--- config.mk ---
export PLATFORM = asap7
export DESIGN_NAME = sudoku_ctrl
export DESIGN_NICKNAME = d
export VERILOG_FILES = /design/src/rtl/sudoku_ctrl.sv
export SDC_FILE = /design/constraint.sdc
export NUM_CORES = 1
export LEC_CHECK = 0
export ABC_AREA = 1
export BUFFER_PORTS_ARGS = -buffer_cell BUFx2_ASAP7_75t_R
export CORE_MARGIN = 2
export CORE_UTILIZATION = 50
export CORNER = BC
export DETAILED_ROUTE_END_ITERATION = 12
export GPL_TIMING_DRIVEN = 0
export PLACE_DENSITY = 0.83
export REMOVE_ABC_BUFFERS = 1
export SLEW_MARGIN = 20
export SYNTH_ARGS = -nofsm -noshare
export SYNTH_HDL_FRONTEND = slang
export SYNTH_SLANG_ARGS = --single-unit
--- constraint.sdc ---
# times in ps, capacitances in fF
create_clock -name clk -period 460 [get_ports clk]
set_input_delay 46 -clock clk [delete_from_list [all_inputs] [get_ports clk]]
set_output_delay 46 -clock clk [all_outputs]
set_load 2 [all_outputs]
--- src/rtl/sudoku_ctrl.sv ---
// Sudoku solver controller: loads 81 cells into the engine grid, supervises solver
// passes, then streams the solved grid out three cells per beat.
module sudoku_ctrl #(
  parameter int MAX_IDLE_PASSES = 2
) (
  input  logic        clk,
  input  logic        reset,
  input  logic        cell_valid,
  input  logic [3:0]  cell_data,
  output logic        cell_ready,
  output logic        gw_en,
  output logic [6:0]  gw_addr,
  output logic [3:0]  gw_data,
  output logic [6:0]  gr_addr,
  input  logic [3:0]  gr_data,
  output logic        eng_start,
  input  logic        eng_pass_end,
  input  logic        eng_progress,
  input  logic        eng_done,
  output logic        out_valid,
  output logic [11:0] out_data,
  input  logic        out_ready,
  output logic        busy,
  output logic        solved,
  output logic        stuck,
  output logic        err
);

  localparam int IW = (MAX_IDLE_PASSES < 1) ? 1 : $clog2(MAX_IDLE_PASSES + 1);

  typedef enum logic [2:0] {
    S_IDLE  = 3'd0,
    S_LOAD  = 3'd1,
    S_START = 3'd2,
    S_SOLVE = 3'd3,
    S_READ  = 3'd4,
    S_SEND  = 3'd5,
    S_FAIL  = 3'd6
  } state_t;

  state_t          state_q, state_d;
  logic [6:0]      load_cnt_q, load_cnt_d;
  logic [6:0]      base_q, base_d;
  logic [1:0]      rd_cnt_q, rd_cnt_d;
  logic [IW-1:0]   idle_cnt_q, idle_cnt_d;
  logic [11:0]     out_data_q, out_data_d;
  logic            solved_q, solved_d;
  logic            stuck_q, stuck_d;
  logic            err_q, err_d;

  logic            accept;
  logic            bad_cell;
  logic [1:0]      rd_sel;
  logic [IW-1:0]   idle_inc;

  always_ff @(posedge clk) begin
    if (reset) begin
      state_q    <= S_IDLE;
      load_cnt_q <= '0;
      base_q     <= '0;
      rd_cnt_q   <= '0;
      idle_cnt_q <= '0;
      out_data_q <= '0;
      solved_q   <= 1'b0;
      stuck_q    <= 1'b0;
      err_q      <= 1'b0;
    end else begin
      state_q    <= state_d;
      load_cnt_q <= load_cnt_d;
      base_q     <= base_d;
      rd_cnt_q   <= rd_cnt_d;
      idle_cnt_q <= idle_cnt_d;
      out_data_q <= out_data_d;
      solved_q   <= solved_d;
      stuck_q    <= stuck_d;
      err_q      <= err_d;
    end
  end

  always_comb begin
    state_d    = state_q;
    load_cnt_d = load_cnt_q;
    base_d     = base_q;
    rd_cnt_d   = rd_cnt_q;
    idle_cnt_d = idle_cnt_q;
    out_data_d = out_data_q;
    solved_d   = solved_q;
    stuck_d    = stuck_q;
    err_d      = err_q;

    cell_ready = (state_q == S_IDLE) || (state_q == S_LOAD);
    accept     = cell_valid && cell_ready && !reset;
    bad_cell   = cell_data > 4'd9;
    gw_en      = 1'b0;
    gw_addr    = load_cnt_q;
    gw_data    = 4'd0;
    eng_start  = 1'b0;
    out_valid  = 1'b0;
    busy       = 1'b0;
    idle_inc   = idle_cnt_q + IW'(1);
    // The fourth READ cycle only captures; keep the address on the last cell.
    rd_sel     = (rd_cnt_q == 2'd3) ? 2'd2 : rd_cnt_q;
    gr_addr    = base_q + {5'd0, rd_sel};

    case (state_q)
      S_IDLE: begin
        if (accept) begin
          solved_d = 1'b0;
          if (bad_cell) begin
            err_d   = 1'b1;
            state_d = S_FAIL;
          end else begin
            gw_en      = 1'b1;
            gw_data    = cell_data;
            load_cnt_d = 7'd1;
            state_d    = S_LOAD;
          end
        end
      end
      S_LOAD: begin
        busy = 1'b1;
        if (accept) begin
          if (bad_cell) begin
            err_d   = 1'b1;
            state_d = S_FAIL;
          end else begin
            gw_en   = 1'b1;
            gw_data = cell_data;
            if (load_cnt_q == 7'd80) begin
              load_cnt_d = 7'd0;
              state_d    = S_START;
            end else begin
              load_cnt_d = load_cnt_q + 7'd1;
            end
          end
        end
      end
      S_START: begin
        busy       = 1'b1;
        eng_start  = 1'b1;
        idle_cnt_d = '0;
        state_d    = S_SOLVE;
      end
      S_SOLVE: begin
        busy = 1'b1;
        // Completion outranks a stalled pass reported in the same cycle.
        if (eng_done) begin
          base_d   = 7'd0;
          rd_cnt_d = 2'd0;
          state_d  = S_READ;
        end else if (eng_pass_end) begin
          if (eng_progress) begin
            idle_cnt_d = '0;
          end else begin
            idle_cnt_d = idle_inc;
            if (idle_inc >= IW'(MAX_IDLE_PASSES)) begin
              stuck_d = 1'b1;
              state_d = S_FAIL;
            end
          end
        end
      end
      S_READ: begin
        busy     = 1'b1;
        rd_cnt_d = rd_cnt_q + 2'd1;
        if (rd_cnt_q != 2'd0) begin
          out_data_d = {out_data_q[7:0], gr_data};
        end
        if (rd_cnt_q == 2'd3) begin
          rd_cnt_d = 2'd0;
          state_d  = S_SEND;
        end
      end
      S_SEND: begin
        busy      = 1'b1;
        out_valid = 1'b1;
        if (out_ready) begin
          if (base_q == 7'd78) begin
            base_d   = 7'd0;
            solved_d = 1'b1;
            state_d  = S_IDLE;
          end else begin
            base_d  = base_q + 7'd3;
            state_d = S_READ;
          end
        end
      end
      S_FAIL: begin
      end
      default: begin
        state_d = S_FAIL;
      end
    endcase
  end

  assign out_data = out_data_q;
  assign solved   = solved_q;
  assign stuck    = stuck_q;
  assign err      = err_q;

endmodule
Yosys cells after proc, flatten, opt, wreduce, memory -nomap -nowiden
Index checks and enable logic that the tools add are counted.
{ "word_totals": {"regBits": 36, "memories": 0, "wordCells": 108, "latch_bits": 0, "mem_bits_rw": 0, "rom_bits": 0, "inputBits": 15} }
{ "classes": {"shifts": 0, "multipliers": 0, "bitwise_logic": 3, "n_reduce_logical": 22, "muxes": 44, "eq_ne": 23, "add_sub_neg": 5, "div": 0, "magnitude_cmp": 2} }
{ "ops": {"columns": ["operator", "n"], "rows": [
  ["7-bit 2-to-1 mux", 8],
  ["3-bit 2-to-1 mux", 12],
  ["7-bit case mux with 2 select lines", 2],
  ["3-bit case mux with 7 select lines", 1],
  ["2-bit != test, second input constant", 10],
  ["7-bit equality test, second input constant", 2],
  ["2-bit 2-to-1 mux", 6],
  ["4-bit 2-to-1 mux", 3],
  ["2-bit nonzero test", 6],
  ["5-bit AND reduction", 2],
  ["3-bit equality test, second input constant", 3],
  ["1-bit 2-to-1 mux", 9],
  ["3-bit != test, second input constant", 3],
  ["3-bit AND reduction", 3],
  ["9-bit AND reduction", 1],
  ["2-bit case mux with 2 select lines", 2],
  ["7-bit by 1-bit adder with 7-bit output, second input constant", 1],
  ["7-bit by 2-bit adder with 7-bit output", 1],
  ["7-bit by 2-bit adder with 7-bit output, second input constant", 1],
  ["3-bit by 2-bit equality test with 1-bit output, second input constant", 2],
  ["5-bit OR reduction", 1],
  ["2-bit by 1-bit adder with 2-bit output, second input constant", 2],
  ["4-bit > comparator, second input constant", 1],
  ["2-bit AND reduction", 2],
  ["12 further kinds", 15]
]} }

Longest topological paths before layout
Gate-level depths: netlist of the first run.
{ "depth": {"depth_word": 7, "ltp_mapped": 11} }

Worst setup path after synthesis of the first run
OpenSTA, ideal clock, no wires.
{ "synth_timing": {"path_kind": "flip-flop to output port", "startpoint": "reg rd_cnt_q[0]", "endpoint": "out gr_addr[4]", "path_buffers": 0, "arrival_time_ps": 172.7, "t_required_ps": 414.0, "setup_slack_ps": 241.3, "path_stages_with_launch": 8, "cell_sequence": "DFFHQNx1 INVx1 NAND2x1 NOR2x1 FAx1 NOR2x1 AND2x2 XOR2x2"} }
{ "synth_between": {"elab_chain_len": 3} }
{ "synth_rtl": {"columns": ["element", "line_no", "text"], "rows": [
  ["start: declaration", "44", "logic [1:0] rd_cnt_q, rd_cnt_d;"],
  ["start signal: assignment", "71", "rd_cnt_q <= rd_cnt_d;"],
  ["2-bit equality test", "102", "rd_sel = (rd_cnt_q == 2'd3) ? 2'd2 : rd_cnt_q;"],
  ["2-bit 2-to-1 mux (*)", "102", null],
  ["7-bit by 2-bit adder with 7-bit output (*)", "103", "gr_addr = base_q + {5'd0, rd_sel};"],
  ["end: declaration", "14", "output logic [6:0] gr_addr,"]
]} }
Every way passes the cells marked *; elsewhere a longest branch is shown, timed or not.

Final worst setup path of the first run
Ends and elaborated chain as after synthesis.

==> results.json, run 1 <==
{
  "status": "finished, final reports clean",
  "start_kind": "flip-flop",
  "wl_per_cell_microns": 1.59,
  "arrival_ps": 242,
  "grt_pass1_vias": 2196,
  "maxSlewViolCount": 0,
  "path_max_fanout": 4,
  "numCtsBuffers": 5,
  "synth-xor-area-share": 0.0336,
  "dr_wl_m3_microns": 280,
  "insertion_delay_ps": 40,
  "fin_area_sq_um": 38.6,
  "tightest_slew_ps": 144,
  "cp-startpoint": "rd_cnt_q[0]$_SDFFE_PP0P_",
  "post-cts-setup-buffers": 0,
  "grt_pass1_wl_microns": 1010,
  "yosys_warnings": 1,
  "reg2reg_to": "out_data[7]$_SDFFE_PP0P_",
  "synth.yosys.seq_area_share": 0.314,
  "viasPerCell": 5.91,
  "crit_slowest_cell": "DFFHQNx1",
  "synthAdderAreaFrac": 0.00611,
  "initialDrtViolationCount": 53,
  "cpPeakStageDelay_ps": 49,
  "timing.setup.tns_ps": 0,
  "hold-worst-slack_ps": 20.6,
  "synth.avg_cell_area_sq_um": 0.123,
  "power.total_w": 0.000466,
  "h-tree-depth": 2,
  "cts_resized": 0,
  "dp_hpwl_microns": 494,
  "cts_buffer_depth": 2,
  "num_io_pins": 53,
  "grt_setup_unrepaired": "no",
  "post-place-ws_ps": 203,
  "hold_path_class": "in2reg",
  "path_class": "reg2out",
  "antennaDiodeCount": 0,
  "setup_ws_ps": 172,
  "coreArea_sq_um": 63.4,
  "cts_tree": "done",
  "placed_area_sq_um": 37.5,
  "m4_length_microns": 51,
  "initial_utilization": 0.527,
  "hold_viol_final": 0,
  "clock_sinks": 36,
  "clk_pin_slew_ps": 28,
  "gp_congestion": 0.522,
  "finClkSkew_ps": 4.02,
  "rows": 29,
  "drive_above_1_share": 0.404,
  "fmaxAchievable_ghz": 3.47,
  "synthSimpleGateAreaFrac": 0.350,
  "nets": 337,
  "numPortBuffers": 52,
  "fill_cells": 349,
  "drt-total-wl_microns": 606,
  "synth_compound_area_frac": 0.186,
  "end_kind": "output port",
  "overflow": 0,
  "ys_ff_latch": 36,
  "clockRootBuffer": "BUFx2",
  "cp_data_required_time_ps": 414,
  "crit_top_cell": "NOR2x1",
  "p_leak_nw": 25.1,
  "rr_worst_depth": 4,
  "synth_comb_area_leader": "simple AND/OR/NAND/NOR gates",
  "final.min_clock_period_ps": 288,
  "drt-pass1-iter-count": 2,
  "r2r-start": "state_q[2]$_SDFFE_PP0P_",
  "synth_area_sq_um": 33.4,
  "final_common_cell": "BUFx2",
  "die_h_microns": 12.2,
  "syn-instance-count": 272,
  "route.vias.total": 2245,
  "holdBufCountCts": 0,
  "maxCapViolations": 0,
  "drt-m2-wl_microns": 240,
  "area_delta_synth_final_pct": 15.5,
  "ff2ff_setup_slack_ps": 215,
  "period_share": 0.626,
  "max-slew-margin-rel": 0.549,
  "grt_max_degree": 27,
  "dieArea_sq_um": 148,
  "die_x_microns": 12.2,
  "antenna_left": 0,
  "finalSetupViolCount": 0,
  "layout_common_cells": "57 x BUFx2, 42 x INVx1, 41 x NAND2x1, 36 x DFFHQNx1, 21 x NOR2x1",
  "endpoint": "gr_addr[4]",
  "drc": 0,
  "crit_chain": "INVx1 -> NAND2x1 -> NOR2x1 -> FAx1 -> NOR2x1 -> AND2x2 -> XOR2x2 -> BUFx2",
  "grt_usage": 0.0509,
  "synth.distinct_cells": 35,
  "p_per_area_mw_per_mm2": 12100,
  "vdd_drop_max_uv": 3420
}
[state kept, by name, summed over array words and instances (netlist names)]
register	cells
out_data	12
base_q	7
gw_addr	7
state_q	3
idle_cnt_q	2
rd_cnt_q	2
err	1
solved	1
stuck	1
[where the power goes]
group	total [W]	internal (W)	switching (W)
Combinational	0.000196	0.0000848	0.000111
Clock	0.000104	0.0000595	0.0000447
Sequential	0.000166	0.000142	0.0000237
Total	0.000466	0.000286	0.000179
[through the flow]
step | util | std cells
final | 0.609 | 380
after global routing | 0.609 | 380
after CTS | 0.609 | 380
after detailed placement | 0.591 | 372
after global placement | 0.591 | 372
after floorplan | - | 262
[synth_stat cells]
cell type	n	area share
INVx3	2	0.0044
AND2x4	1	0.0044
INVx1	42	0.055
NOR2x1	21	0.055
NAND2x2	8	0.035
INVx4	2	0.0052
BUFx12f	1	0.0079
OAI22x1	1	0.0044
OR2x6	1	0.0052
BUFx16f	1	0.0096
NAND3x1	5	0.024
XOR2x2	6	0.029
BUFx3	1	0.0026
OA21x2	8	0.024
AO21x1	11	0.029
OR4x1	1	0.0031
AND3x4	1	0.0061
BUFx6f	3	0.013
OAI21x1	11	0.038
BUFx2	4	0.0087
NOR2x2	7	0.031
AND4x2	1	0.0035
INVx8	1	0.0044
OR2x2	1	0.0026
AND2x2	16	0.042
AOI211x1	1	0.0052
XNOR2x2	1	0.0048
NAND2x1	41	0.11
DFFHQNx1	36	0.31
FAx1	1	0.0061
AND3x1	10	0.026
AO22x1	1	0.0039
AOI21x1	9	0.031
NOR3x1	1	0.0048
OA211x2	14	0.049
[how the worst min path moves through the flow]
stage | from | endpoint | depth (start not counted)
final | reset | rd_cnt_q[1]$_SDFFE_PP0P_ | 2
after CTS | reset | rd_cnt_q[1]$_SDFFE_PP0P_ | 2
after floorplan | solved$_SDFFE_PP0P_ | solved$_SDFFE_PP0P_ | 1
after global placement | solved$_SDFFE_PP0P_ | solved$_SDFFE_PP0P_ | 1
after detailed placement | solved$_SDFFE_PP0P_ | solved$_SDFFE_PP0P_ | 1
after global routing | reset | rd_cnt_q[1]$_SDFFE_PP0P_ | 2
[cells by family (layout without fill, tap and decap cells)]
group	after synthesis	in the layout
AOI/OAI and AO/OA	56	56
xor gates and xnor gates	7	7
adders and majority gates	1	1
buffers and inverters	57	107
DFF	36	36
and+or+nand+nor	115	115
[routing by layer]
| layer | up-vias | share of wire | GRT usage |
|---|---|---|---|
| M5 | 0 | 0.054 | 0.0218 |
| M4 | 31 | 0.084 | 0.0186 |
| M3 | 106 | 0.46 | 0.102 |
| M1 | 948 | - | - |
| M6 | 0 | 0 | 0 |
| M2 | 1160 | 0.40 | 0.106 |
| M7 | - | 0 | 0 |
[layout make-up]
| type | instances | area, sq um | share of cell area |
|---|---|---|---|
| clock buffers | 7 | 1.04 | 0.0268 |
| clock inverters | 1 | 0.0729 | 0.00189 |
| inverters | 47 | 2.30 | 0.0597 |
| multi-input cells | 179 | 19.2 | 0.498 |
| flip-flops and latches | 36 | 10.5 | 0.272 |
| well taps | 58 | 1.69 | 0.0438 |
| repair buffers | 52 | 3.79 | 0.0982 |
[critical path, delay by kind of cell (launching register included)]
family        cells  cell delay, ps
fa+ha+maj         1              27
xor+xnor          1              23
simple gates      4              71
buf+inv           2              31
flops             1              49
(Power assumes the default switching activity.)
==> run 2, diff against run 1 <==
Settings changed: ABC_AREA 1 to 0.
Clock period 460 ps to 270 ps, I/O delays scaled along.
==> results.json, run 2 <==
{
  "hold_viol_final": 0,
  "path_max_fanout": 3,
  "yosys_warnings": 1,
  "fin_util": 0.619,
  "cts_tree": "done",
  "synth.avg_cell_area_sq_um": 0.122,
  "coreArea_sq_um": 62.2,
  "ys.flop_type": "DFFHQNx1",
  "drt-pass1-iter-count": 2,
  "dp_hpwl_microns": 480,
  "seq_area_sq_um": 10.6,
  "synth_commonest_cells": "39 x INVx1, 36 x DFFHQNx1, 20 x NAND2x1",
  "initialDrtViolationCount": 66,
  "maxCapViolations": 0,
  "drive_above_1_share": 0.448,
  "p_per_area_mw_per_mm2": 20100,
  "m4_usage": 0.0210,
  "synth.distinct_cells": 40,
  "p_leak_nw": 26.0,
  "overflow": 0,
  "drt-m2-wl_microns": 239,
  "synth_area_sq_um": 32.2,
  "grt_setup_unrepaired": "yes",
  "final.min_clock_period_ps": 266,
  "viasPerCell": 6.39,
  "vdd_drop_max_uv": 5500,
  "finalSetupViolCount": 0,
  "yosysMostFrequentCell": "INVx1",
  "drt-total-wl_microns": 618,
  "clk_pin_slew_ps": 28,
  "ys_ff_latch": 36,
  "cp_data_required_time_ps": 243,
  "rows": 29,
  "post-place-ws_ps": 0.619,
  "synth_top_area_frac": 0.326,
  "grt_busiest_layer": "M2",
  "gp_congestion": 0.541,
  "antennaDiodeCount": 0,
  "m4_length_microns": 49,
  "syn-instance-count": 264,
  "tightest_slew_ps": 103,
  "yosysTopAreaCell": "DFFHQNx1",
  "timing.setup.tns_ps": 0,
  "start_kind": "flip-flop",
  "fin_area_sq_um": 38.5,
  "use_m3": 0.100,
  "final_common_cell": "BUFx2",
  "max-slew-margin-rel": 0.680,
  "h-tree-depth": 2,
  "synth.area.top_cells": "DFFHQNx1 33%, OA211x2 6.9%, NAND2x1 5.4%",
  "async_flop_share": 0,
  "nets": 332,
  "setup_ws_ps": 4.18,
  "arrival_ps": 239,
  "finClkSkew_ps": 3.93,
  "multi_input_area_sq_um": 18.8,
  "insertion_delay_ps": 40,
  "dieArea_sq_um": 145,
  "numCtsBuffers": 5,
  "holdBufCountCts": 0,
  "placed_area_sq_um": 36.6,
  "antenna_left": 0,
  "die_x_microns": 12.0,
  "numPortBuffers": 52,
  "fmaxAchievable_ghz": 3.76,
  "grt_pass1_vias": 2225,
  "clockRootBuffer": "BUFx2",
  "instances_no_fill": 375,
  "route.vias.total": 2396,
  "largest_reg_flops": 12,
  "path_class": "reg2out",
  "grt_max_degree": 23,
  "maxSlewViolCount": 0,
  "grt_pass1_wl_microns": 1010,
  "dr_wl_m3_microns": 295,
  "initial_utilization": 0.518,
  "grt_usage": 0.0514,
  "end_kind": "output port",
  "wl_per_cell_microns": 1.65,
  "status": "finished, final reports clean",
  "grt_use_m2": 0.110,
  "placed_cells": 361,
  "fill_cells": 332,
  "die_h_microns": 12.0,
  "num_io_pins": 53,
  "clock_sinks": 36,
  "area_delta_synth_final_pct": 19.4,
  "period_share": 0.985,
  "hold_path_class": "in2reg",
  "drc": 0,
  "synth.yosys.seq_area_share": 0.326,
  "layout_common_cells": "56 x BUFx2, 37 x INVx1, 32 x DFFHQNx1, 20 x NAND2x1, 19 x OA211x2",
  "cts_buffer_depth": 2
}
run 2: cell count changes after synthesis, sizes merged, moves of 4 or more:
| cell | before | now |
|---|---|---|
| AND2 | 17 | 12 |
| AO21 | 11 | 15 |
| INV | 47 | 42 |
| NAND2 | 49 | 21 |
| NOR2 | 28 | 12 |
| OA211 | 14 | 19 |
| OR2 | 2 | 8 |
| OR3 | 0 | 12 |
| OR5 | 0 | 4 |
| XNOR2 | 1 | 10 |
| XOR2 | 6 | 1 |
run 2: final timing paths:
check,end,slack (ps),start,cells past startpoint
setup / recovery,gr_addr[6],4,base_q[0]$_SDFFE_PP0P_,8
hold / removal,gw_addr[3]$_SDFFE_PP0P_,10,reset,2
setup reg to reg,state_q[2]$_SDFFE_PP0P_,24,state_q[0]$_SDFFE_PP0P_,5
hold reg to reg,stuck$_SDFFE_PP0P_,38,stuck$_SDFFE_PP0P_,1
run 2: cell families after synthesis:
kind of cell               share of synthesized area
and+or+nand+nor                                0.286
AOI/OAI and AO/OA                              0.232
buffers and inverters                         0.0941
DFF                                            0.326
xor gates and xnor gates                      0.0557
adders and majority gates                    0.00633
run 2: power by group:
| group | total (W) | switching (W) | internal (W) |
|---|---|---|---|
| registers | 0.000292 | 0.0000519 | 0.000240 |
| logic | 0.000306 | 0.000163 | 0.000143 |
| clock network | 0.000176 | 0.0000744 | 0.000101 |
| total | 0.000773 | 0.000290 | 0.000484 |
run 2: critical path, stage by stage (launching register included):
cell and delay, ps:
DFFHQNx2 48, INVx2 9, AND3x4 22, FAx1 21, OR3x1 30, OR2x2 21, NOR2x1 9, XNOR2x2 26
BUFx3 14
run 2: per-stage QoR:
step | total power [W] | hold slack (ps)
floorplan | 0.000536 | 21.7
global placement | 0.000601 | 36.1
detailed placement | 0.000603 | 37.0
CTS | 0.000775 | 9.61
global route | 0.000800 | 9.85
finish | 0.000773 | 9.96
run 2: timing repair:
item / CTS / global route
setup buffers: 2 / 4
gates resized for setup: 4 / 5
pin swaps: 0 / 2
endpoints found under the setup margin: 6 / 3
run 2: layer usage:
metal  share of wire  up-vias
M2              0.39     1256
M1                 -      985
M7                 0        -
M5             0.053        0
M3              0.48      114
M6                 0        0
M4             0.079       41
run 2: layout make-up:
class                      count  share of cell area
clock buffer                   7              0.0269
sequential                    36               0.274
timing repair buffer          58               0.113
tap                           58              0.0440
inverter                      42              0.0515
clock inverter                 1             0.00189
multi-input combinational    173               0.489
==> run 3, diff against run 2 <==
Settings changed: ABC_AREA 0 to 1, CORE_ASPECT_RATIO set to 1.25.
==> results.json, run 3 (synthesis gave the netlist of run 1 again) <==
{
  "max-slew-margin-rel": 0.534,
  "p_leak_nw": 25.1,
  "hold_path_class": "in2reg",
  "hold-worst-slack_ps": 3.09,
  "fin_util": 0.600,
  "fmaxAchievable_ghz": 3.85,
  "dieArea_sq_um": 149,
  "layout_common_cells": "58 x BUFx2, 42 x INVx1, 41 x NAND2x1, 35 x DFFHQNx1, 21 x NOR2x1",
  "end_kind": "output port",
  "drt-pass1-iter-count": 4,
  "viasPerCell": 5.71,
  "cts_tree": "done",
  "cp_data_required_time_ps": 243,
  "antennaDiodeCount": 0,
  "arrival_ps": 233,
  "status": "finished, final reports clean",
  "start_kind": "flip-flop",
  "crit_chain": "INVx1 -> NAND2x1 -> NOR2x1 -> FAx1 -> NOR2x1 -> AND2x2 -> XOR2x2 -> BUFx2",
  "r2r-start": "state_q[1]$_SDFFE_PP0P_",
  "numPortBuffers": 52,
  "die_x_microns": 11.3,
  "multi_input_area_sq_um": 19.2,
  "clockRootBuffer": "BUFx2",
  "clk_pin_slew_ps": 24,
  "seq_area_sq_um": 10.5,
  "fill_cells": 361,
  "largest_reg_flops": 12,
  "num_io_pins": 53,
  "coreArea_sq_um": 64.5,
  "antenna_left": 0,
  "drt-total-wl_microns": 578,
  "maxCapViolations": 0,
  "period_share": 0.963,
  "critPathBufInv": 2,
  "initialDrtViolationCount": 37,
  "rows": 33,
  "hold_viol_final": 0,
  "nets": 340,
  "route.vias.total": 2228,
  "drive_above_1_share": 0.410,
  "initial_utilization": 0.518,
  "grt_pass1_wl_microns": 975,
  "die_h_microns": 13.1,
  "wl_per_cell_microns": 1.48,
  "grt_max_degree": 27,
  "worstHoldStart": "reset",
  "final_common_cell": "BUFx2",
  "grt_usage": 0.0490,
  "overflow": 0,
  "cp-startpoint": "rd_cnt_q[0]$_SDFFE_PP0P_",
  "dp_hpwl_microns": 480,
  "h-tree-depth": 2,
  "drc": 0,
  "holdBufCountCts": 0,
  "timing.setup.tns_ps": 0,
  "numCtsBuffers": 5,
  "area_delta_synth_final_pct": 15.8,
  "cts_buffer_depth": 2,
  "path_max_fanout": 4,
  "finalSetupViolCount": 0,
  "insertion_delay_ps": 37,
  "post-place-ws_ps": 23.8,
  "clock_sinks": 36,
  "tightest_slew_ps": 149,
  "vdd_drop_max_uv": 4640,
  "setup_ws_ps": 9.97,
  "finClkSkew_ps": 3.30,
  "path_class": "reg2out",
  "p_per_area_mw_per_mm2": 19100,
  "maxSlewViolCount": 0,
  "power.total_w": 0.000737,
  "gp_congestion": 0.543,
  "cpPeakStageDelay_ps": 45,
  "final.min_clock_period_ps": 260,
  "crit_top_cell": "NOR2x1",
  "grt_pass1_vias": 2193,
  "crit_slowest_cell": "DFFHQNx1",
  "path_delay_family": "simple AND/OR/NAND/NOR gates"
}
## run 3: cell types whose count changed in the layout (fill, tap and decap cells not counted), moves of 5 or more
cell     previous run  this run
NOR2x1             11        21
OR2x2               8         1
NAND2x1            20        41
XNOR2x2             8         1
OA211x2            19        14
NOR2x2              1         7
INVx1              37        42
AND2x2             11        16
OR3x1              11         0
NAND2x2             1         8
XOR2x2              1         6
## run 3: timing repair
item	4_1_cts	5_1_grt
resized for setup	0	1
setup buffers	0	3
setup endpoints to repair	0	7
## run 3: worst reg2reg max path, stage delays in order (launching register included)
cell and delay, ps:
DFFHQNx1 59, INVx4 19, NOR2x2 12, NAND2x1 20, AO21x1 73, OA211x2 44
## run 3: layer usage
layer	track usage	wire length [microns]	vias to the layer above
M7	0	0	-
M3	0.100	283	97
M6	0	0	0
M5	0.0177	25	2
M1	-	-	953
M2	0.0965	220	1140
M4	0.0245	49	36
## run 3: cell type report
cell class                      instances  area share
Sequential cell                        36       0.272
Clock buffer                            7      0.0173
Multi-Input combinational cell        179       0.497
Inverter                               47      0.0596
Timing Repair Buffer                   55       0.105
Tap cell                               66      0.0498
## run 3: report_power, final
part	internal, W	switching (W)
clock network	0.0000547	0.0000647
logic	0.000147	0.000188
registers	0.000242	0.0000398
## run 3: stage by stage
step | instance area [sq um] | instances
floorplan | 32.0 | 262
global placement | 37.7 | 380
finish | 38.7 | 390
global route | 38.7 | 390
detailed placement | 37.7 | 380
CTS | 38.4 | 387
## run 3: worst paths after layout
check,endpoint,slack (ps),depth (start not counted)
setup / recovery,gr_addr[4],10,8
hold / removal,rd_cnt_q[1]$_SDFFE_PP0P_,3,2
setup reg to reg,out_data[10]$_SDFFE_PP0P_,35,5
hold reg to reg,solved$_SDFFE_PP0P_,37,1
